`src/rtl/seq_alu.sv`:
```
// Sequential ALU: single-cycle logic/arith ops plus a WIDTH-cycle restoring divider.
// Define SEQ_ALU_RNG_EN to compile in the xorshift RNG op (op 8).
module seq_alu #(
   parameter int WIDTH = 16,
   parameter int IMM_W = 5
) (
   input  logic             clk,
   input  logic             rst_n,
   input  logic             in_valid,
   output logic             in_ready,
   input  logic [3:0]       op,
   input  logic [WIDTH-1:0] a,
   input  logic [WIDTH-1:0] b,
   input  logic [IMM_W-1:0] imm,
   output logic             out_valid,
   input  logic             out_ready,
   output logic [WIDTH-1:0] result,
   output logic             zero,
   output logic             sign,
   output logic             div0
);

   localparam int CW = $clog2(WIDTH + 1);

   typedef enum logic [1:0] {IDLE, DIV, DONE} state_t;

   state_t           st_q, st_d;
   logic [WIDTH-1:0] quo_q, quo_d, dvs_q, dvs_d, rem_q, rem_d;
   logic [WIDTH-1:0] res_q, res_d, nres, alu;
   logic [CW-1:0]    cnt_q, cnt_d;
   logic             mod_q, mod_d;
   logic             zero_q, zero_d, sign_q, sign_d;
   logic             div0_q, div0_d, ndiv0, ld;
   logic [WIDTH-1:0] sx, zx, step_rem, step_quo;
   logic [WIDTH:0]   trial, diff;

   assign sx = WIDTH'($signed(imm));
   assign zx = WIDTH'(imm);

`ifdef SEQ_ALU_RNG_EN
   logic [WIDTH-1:0] s_q, r1, r2, r3, rng_n;

   assign r1    = s_q + 1'b1;
   assign r2    = r1 ^ (r1 << 7);
   assign r3    = r2 ^ (r2 >> 9);
   assign rng_n = r3 ^ (r3 << 8);

   always_ff @(posedge clk or negedge rst_n) begin
      if (!rst_n)
         s_q <= '0;
      else if (in_valid && in_ready && op == 4'd8)
         s_q <= rng_n;
   end
`endif

   always_comb begin
      alu = '0;
      case (op)
         4'd0:    alu = a + b + sx;
         4'd1:    alu = a - b - sx;
         4'd2:    alu = a & (b | zx);
         4'd3:    alu = a | b | zx;
         4'd4:    alu = a * (b + sx);
         4'd6:    alu = a ^ (b | zx);
         default: alu = '0;
      endcase
   end

   // One restoring step: shift the next dividend bit into the partial remainder.
   assign trial    = {rem_q, quo_q[WIDTH-1]};
   assign diff     = trial - {1'b0, dvs_q};
   assign step_rem = diff[WIDTH] ? trial[WIDTH-1:0] : diff[WIDTH-1:0];
   assign step_quo = {quo_q[WIDTH-2:0], ~diff[WIDTH]};

   always_comb begin
      st_d   = st_q;
      quo_d  = quo_q;
      dvs_d  = dvs_q;
      rem_d  = rem_q;
      cnt_d  = cnt_q;
      mod_d  = mod_q;
      res_d  = res_q;
      zero_d = zero_q;
      sign_d = sign_q;
      div0_d = div0_q;
      nres   = '0;
      ndiv0  = 1'b0;
      unique case (st_q)
         IDLE: begin
            if (in_valid) begin
               st_d = DONE;
               nres = alu;
               if (op == 4'd5 || op == 4'd7) begin
                  if (b == '0) begin
                     nres  = (op == 4'd7) ? '1 : a;
                     ndiv0 = 1'b1;
                  end else begin
                     st_d  = DIV;
                     quo_d = a;
                     dvs_d = b;
                     rem_d = '0;
                     cnt_d = '0;
                     mod_d = (op == 4'd5);
                  end
               end
`ifdef SEQ_ALU_RNG_EN
               if (op == 4'd8) begin
                  nres = rng_n;
                  if (a != '0) begin
                     st_d  = DIV;
                     quo_d = rng_n;
                     dvs_d = a;
                     rem_d = '0;
                     cnt_d = '0;
                     mod_d = 1'b1;
                  end
               end
`endif
            end
         end
         DIV: begin
            rem_d = step_rem;
            quo_d = step_quo;
            cnt_d = cnt_q + 1'b1;
            nres  = mod_q ? step_rem : step_quo;
            if (cnt_q == CW'(WIDTH - 1))
               st_d = DONE;
         end
         DONE: begin
            if (out_ready)
               st_d = IDLE;
         end
         default: st_d = IDLE;
      endcase
      ld = (st_q != DONE) && (st_d == DONE);
      if (ld) begin
         res_d  = nres;
         zero_d = (nres == '0);
         sign_d = nres[WIDTH-1];
         div0_d = ndiv0;
      end
   end

   always_ff @(posedge clk or negedge rst_n) begin
      if (!rst_n) begin
         st_q   <= IDLE;
         quo_q  <= '0;
         dvs_q  <= '0;
         rem_q  <= '0;
         cnt_q  <= '0;
         mod_q  <= 1'b0;
         res_q  <= '0;
         zero_q <= 1'b0;
         sign_q <= 1'b0;
         div0_q <= 1'b0;
      end else begin
         st_q   <= st_d;
         quo_q  <= quo_d;
         dvs_q  <= dvs_d;
         rem_q  <= rem_d;
         cnt_q  <= cnt_d;
         mod_q  <= mod_d;
         res_q  <= res_d;
         zero_q <= zero_d;
         sign_q <= sign_d;
         div0_q <= div0_d;
      end
   end

   assign in_ready  = (st_q == IDLE);
   assign out_valid = (st_q == DONE);
   assign result    = res_q;
   assign zero      = zero_q;
   assign sign      = sign_q;
   assign div0      = div0_q;

endmodule

```
`config.mk`:
```
export PLATFORM = asap7
export DESIGN_NAME = seq_alu
export DESIGN_NICKNAME = d
export VERILOG_FILES = /design/src/rtl/seq_alu.sv
export SDC_FILE = /design/constraint.sdc
export NUM_CORES = 1
export LEC_CHECK = 0
export BUFFER_PORTS_ARGS = -buffer_cell BUFx2_ASAP7_75t_R
export CAP_MARGIN = 5
export CELL_PAD_IN_SITES_DETAIL_PLACEMENT = 1
export CELL_PAD_IN_SITES_GLOBAL_PLACEMENT = 1
export CORE_ASPECT_RATIO = 0.9
export CORE_MARGIN = 2.5
export CORE_UTILIZATION = 35
export CORNER = WC
export CTS_CLUSTER_SIZE = 8
export DETAILED_ROUTE_END_ITERATION = 8
export PLACE_DENSITY_LB_ADDON = 0.15
export REMOVE_ABC_BUFFERS = 1
export SKIP_LAST_GASP = 1
export SLEW_MARGIN = 10
export SYNTH_ARGS = -nofsm -noshare
export SYNTH_HDL_FRONTEND = slang
export SYNTH_SLANG_ARGS = --single-unit
```
`constraint.sdc`:
```
# times in ps, capacitances in fF
create_clock -name clk -period 2390 [get_ports clk]
set_input_delay 239 -clock clk [delete_from_list [all_inputs] [get_ports clk]]
set_output_delay 239 -clock clk [all_outputs]
set_load 1 [all_outputs]
```
### Word level (Yosys, flattened, before mapping)

Cells that the tools add are included.

| storage, ports and cells | value |
|---|---|
| input port bits | 45 |
| output and inout port bits | 21 |
| logic and storage cells | 79 |
| bits in registers | 75 |

| operators by class | value |
|---|---|
| mux-type cells | 30 |
| equality and inequality tests | 15 |
| reduce and logical (&&, ||, !) cells | 9 |
| $add $sub $neg | 7 |
| bitwise gates (word level) | 7 |
| multipliers | 1 |

Operators by type and width:

| kind | count |
|---|---|
| $mux W16 | 12 |
| $pmux W16 S2 | 3 |
| $pmux W16 S6 | 1 |
| $add A16 B16 Y16 | 3 |
| $logic_not A16 Y1 | 2 |
| $or A16 B5 Y16 | 2 |
| $sub A16 B16 Y16 | 2 |
| $sub A17 B16 Y17 | 1 |
| $and A16 B16 Y16 | 1 |
| $eq A4 B3 Y1 const B | 4 |
| $mul A16 B16 Y16 | 1 |
| $or A16 B16 Y16 | 1 |
| $xor A16 B16 Y16 | 1 |
| $mux W5 | 3 |
| $mux W2 | 5 |
| $pmux W5 S2 | 1 |
| $eq A4 B2 Y1 const B | 2 |
| $reduce_and A4 Y1 | 2 |
| $ne A2 B2 Y1 const B | 3 |
| $pmux W2 S3 | 1 |
| $add A5 B1 Y5 const B | 1 |
| $eq A5 B4 Y1 const B | 1 |
| $eq A2 B2 Y1 const B | 2 |
| $eq A4 B1 Y1 const B | 1 |
| other kinds (9) | 13 |

### Depth between registers and ports, before layout

| logic depth | value |
|---|---|
| word-level depth | 8 |
| depth in mapped cells | 35 |

### Worst setup path after synthesis

Ideal clock, no wire load.

| path | value |
|---|---|
| path kind | input to register |
| start | in b[0] |
| end | reg zero_q (netlist: zero) |
| buffers on the path | 2 |
| arrival time | 1781.3 ps |
| cell stages on the path | 31 |
| path slack | 597.8 ps |
| setup time | 10.9 ps |
| required time | 2379.1 ps |
| cells stage by stage | BUFx6f NAND2x1 FAx1 MAJx2 AO21x1 OA21x2 OR2x2 XNOR2x2 AND2x2 XNOR2x2 XNOR2x2 FAx1 FAx1 FAx1 FAx1 FAx1 XOR2x2 XNOR2x2 XNOR2x2 XNOR2x1 XNOR2x2 XNOR2x2 XNOR2x2 XNOR2x1 XNOR2x1 XNOR2x1 XNOR2x1 AOI21x1 OA221x2 AO32x1 BUFx3 |

| on the way | value |
|---|---|
| longest elaborated chain between the ends | 8 |
| elaborated cells between the ends (all ways) | 24 |
| those cells by class | add/sub: 5; mul: 1; eq/ne: 1; mux: 9; bitwise: 5; reduce/logical: 3 |

Ends and longest elaborated chain:

| item | line | text |
|---|---|---|
| start, declared | 13 | `input logic [WIDTH-1:0] b,` |
| $add A16 B16 Y16 (tied with other cells) | 63 | `4'd4: alu = a * (b + sx);` |
| $mul A16 B16 Y16 (tied with other cells) | 63 |  |
| $pmux W16 S6 | 58 | `case (op)` |
| $mux W16 | 94 | `if (b == '0) begin` |
| $mux W16 | 93 | `if (op == 4'd5 \|\| op == 4'd7) begin` |
| $mux W16 | 90 | `if (in_valid) begin` |
| $pmux W16 S2 | 88 | `unique case (st_q)` |
| $logic_not A16 Y1 | 138 | `zero_d = (nres == '0);` |
| end signal, assigned | 164 | `zero_q <= zero_d;` |
| end, declared | 32 | `logic zero_q, zero_d, sign_q, sign_d;` |

Parallel ways exist; a longest one is shown, timed or not.
A chain may end at the register's enable or synchronous reset.

### Final worst setup path

Same ends and word-level chain as after synthesis.

==> flow_summary.toml <==
[run]
drv_cap = 0

[placement]
postPlaceCellArea_sq_um = 183
dp_cells = 1670
dp_hpwl_microns = 3750
portBuffers = 65
pre_cts_ws_ps = 461
gp_congestion = 0.556

[drt]
via_per_inst = 7.61
wl_microns = 4800
avgRoutedWirePerCell_microns = 2.85
dr_wl_m4_microns = 384
drt_iter0_drc = 359
wl_m2_microns = 2110
drtAntennaViolNets = 0
firstDrtPassIters = 4
num_vias = 12829
wl_m3_microns = 2210
drcViolationCount = 0

[die]
rows = 78
fp.coreArea_sq_um = 498
start_util = 0.355
dieWidth_microns = 28.7
die-area_sq_um = 756
fp.dieH_microns = 26.3
pin_count = 66

[cts]
hold_buffers = 0
cts_buffer_depth = 2
cts_resized = 0
cts_tree = "done"
cts-root-buf = "BUFx8"
clock_latency_ps = 80
clock_sink_count = 74
h-tree-depth = 3
path_clk_slew_ps = 24
cts_setup_buffers = 0
cts_buffers = 9

[setup_path]
critical_path.most_common_cell = "MAJx2"
arrival_ps = 1900
crit_type = "in2reg"
crit_required_ps = 2437
cpMaxStageDelayCell = "FAx1"
cp-end-kind = "register"
cp-start-kind = "input pin"
cp_max_fo = 10
cpPeakStageDelay_ps = 119

[global_route]
grt_max_degree = 48
first_global_vias = 11956
grt_overflow = 0
grt_util_all_layers = 0.0753
grt_pass1_wl_microns = 7130

[yosys]
syn_inst = 1463
seq_area_frac_synth = 0.159
yosysMostFrequentCell = "INVx1"
synth_top_area_frac = 0.159
synth_ff_type = "DFFASRHQNx1"
syn_area_sq_um = 177
synth_cell_type_count = 45
synth.avg_cell_area_sq_um = 0.121
synth_top_cell_by_area = "DFFASRHQNx1"
yosys-top-cells-area = "DFFASRHQNx1, FAx1, XNOR2x2, AND2x2, INVx1"
yosys_warnings = 1
async_flop_share = 1.00
yosys-top-cells-count = "INVx1, AND2x2, XNOR2x2, FAx1, BUFx2"
synth.ff_latch_count = 74

[cells_and_area]
regArea_sq_um = 28.1
final_cells = 1685
diodes = 0
drive_gt1_frac = 0.411
synthToLayoutAreaGrowth_pct = 4.57
final_nets = 1686
fillers = 3037
fin_area_sq_um = 185
multiInputGateArea_sq_um = 131

[status]
status = "finished clean"

[sta]
fin_crit_ps = 1853
finalCritPeriodShare = 0.775
tightest_slew_ps = 257
setup_ws_ps = 537
finalMaxSlewViolations = 0
clock_skew_ps = 5.50
setup_tns_ps = 0
rsz0062_at_grt = "false"
setup_viol = 0
fmax_mhz = 540
slew_headroom = 0.195
hold_viol_final = 0

[power_and_ir_drop]
power_mw = 0.536
p_per_area_mw_per_mm2 = 2900
ir_worst_vdd_uv = 2340
leakagePower_nw = 1770

[min_path]
hold_class = "reg2reg"
-- per-stage QoR --
step / hold slack, ps / utilization
floorplan: 81.1 / -
global placement: 89.0 / 0.367
detailed placement: 87.9 / 0.367
CTS: 87.9 / 0.371
global route: 91.3 / 0.371
finish: 87.3 / 0.371
-- sequential cells by signal (all words and copies together) (netlist names) --
signal / cells
rem_q: 16
zero: 1
div0: 1
st_q: 2
mod_q: 1
dvs_q: 16
cnt_q: 5
result: 16
quo_q: 16
-- logic make-up after synthesis --
group	synth area share
simple gates	0.211
compound gates	0.181
other cells	0.000247
fa+ha+maj	0.179
buf+inv	0.0983
xor+xnor	0.171
flops	0.159
-- final cells by class --
| type | instances | share of cell area |
|---|---|---|
| Timing Repair Buffer | 79 | 0.0312 |
| Tie cell | 74 | 0.0175 |
| Clock buffer | 14 | 0.0125 |
| Multi-Input combinational cell | 1068 | 0.710 |
| Clock inverter | 1 | 0.000394 |
| Sequential cell | 74 | 0.152 |
| Inverter | 219 | 0.0519 |
| Tap cell | 156 | 0.0246 |
-- report_power, final --
group	switching, mW	internal [mW]	leakage (nW)
clock	0.0106	0.0146	44.4
sequential	0.0129	0.0450	172
combinational	0.201	0.250	1560
total	0.225	0.309	1770
-- worst max-delay path, delay by kind of cell --
| family | cells | cell delay [ps] |
|---|---|---|
| adders and majority gates | 13 | 826 |
| and+or+nand+nor | 7 | 359 |
| AOI/OAI and AO/OA | 5 | 211 |
| buffers and inverters | 4 | 147 |
| xor gates and xnor gates | 2 | 109 |
-- layout by cell type, fill, tap and decap left out, drive strengths merged, types with 27 or more instances in the layout --
master	n
OR3	30
OA21	54
TIEHI	74
NOR2	28
FA	116
XOR2	55
AND3	48
AO21	84
XNOR2	133
AND2	165
NAND2	87
BUF	93
INV	220
MAJ	61
AO32	27
DFFASRHQN	74
AOI21	29
OA211	30
-- final timing paths --
path                       slack [ps]  depth (start not counted)             startpoint               endpoint
setup reg to reg                 1385                         16  quo_q[15]$_DFFE_PN0P_       zero$_DFFE_PN0P_
setup / recovery                  537                         31                   b[0]       zero$_DFFE_PN0P_
min in group asynchronous         198                          1                  rst_n  result[5]$_DFFE_PN0P_
max in group asynchronous        1996                          2                  rst_n   rem_q[1]$_DFFE_PN0P_
hold reg to reg                    87                          1   quo_q[3]$_DFFE_PN0P_   quo_q[4]$_DFFE_PN0P_
hold / removal                     87                          1   quo_q[3]$_DFFE_PN0P_   quo_q[4]$_DFFE_PN0P_
-- metal layers --
| metal | track usage | share of wire |
|---|---|---|
| M2 | 0.189 | 0.44 |
| M3 | 0.143 | 0.46 |
| M4 | 0.0212 | 0.080 |
| M5 | 0.0132 | 0.021 |
| M6 | 0 | 0 |
| M7 | 0 | 0 |
(Power assumes the default switching activity.)
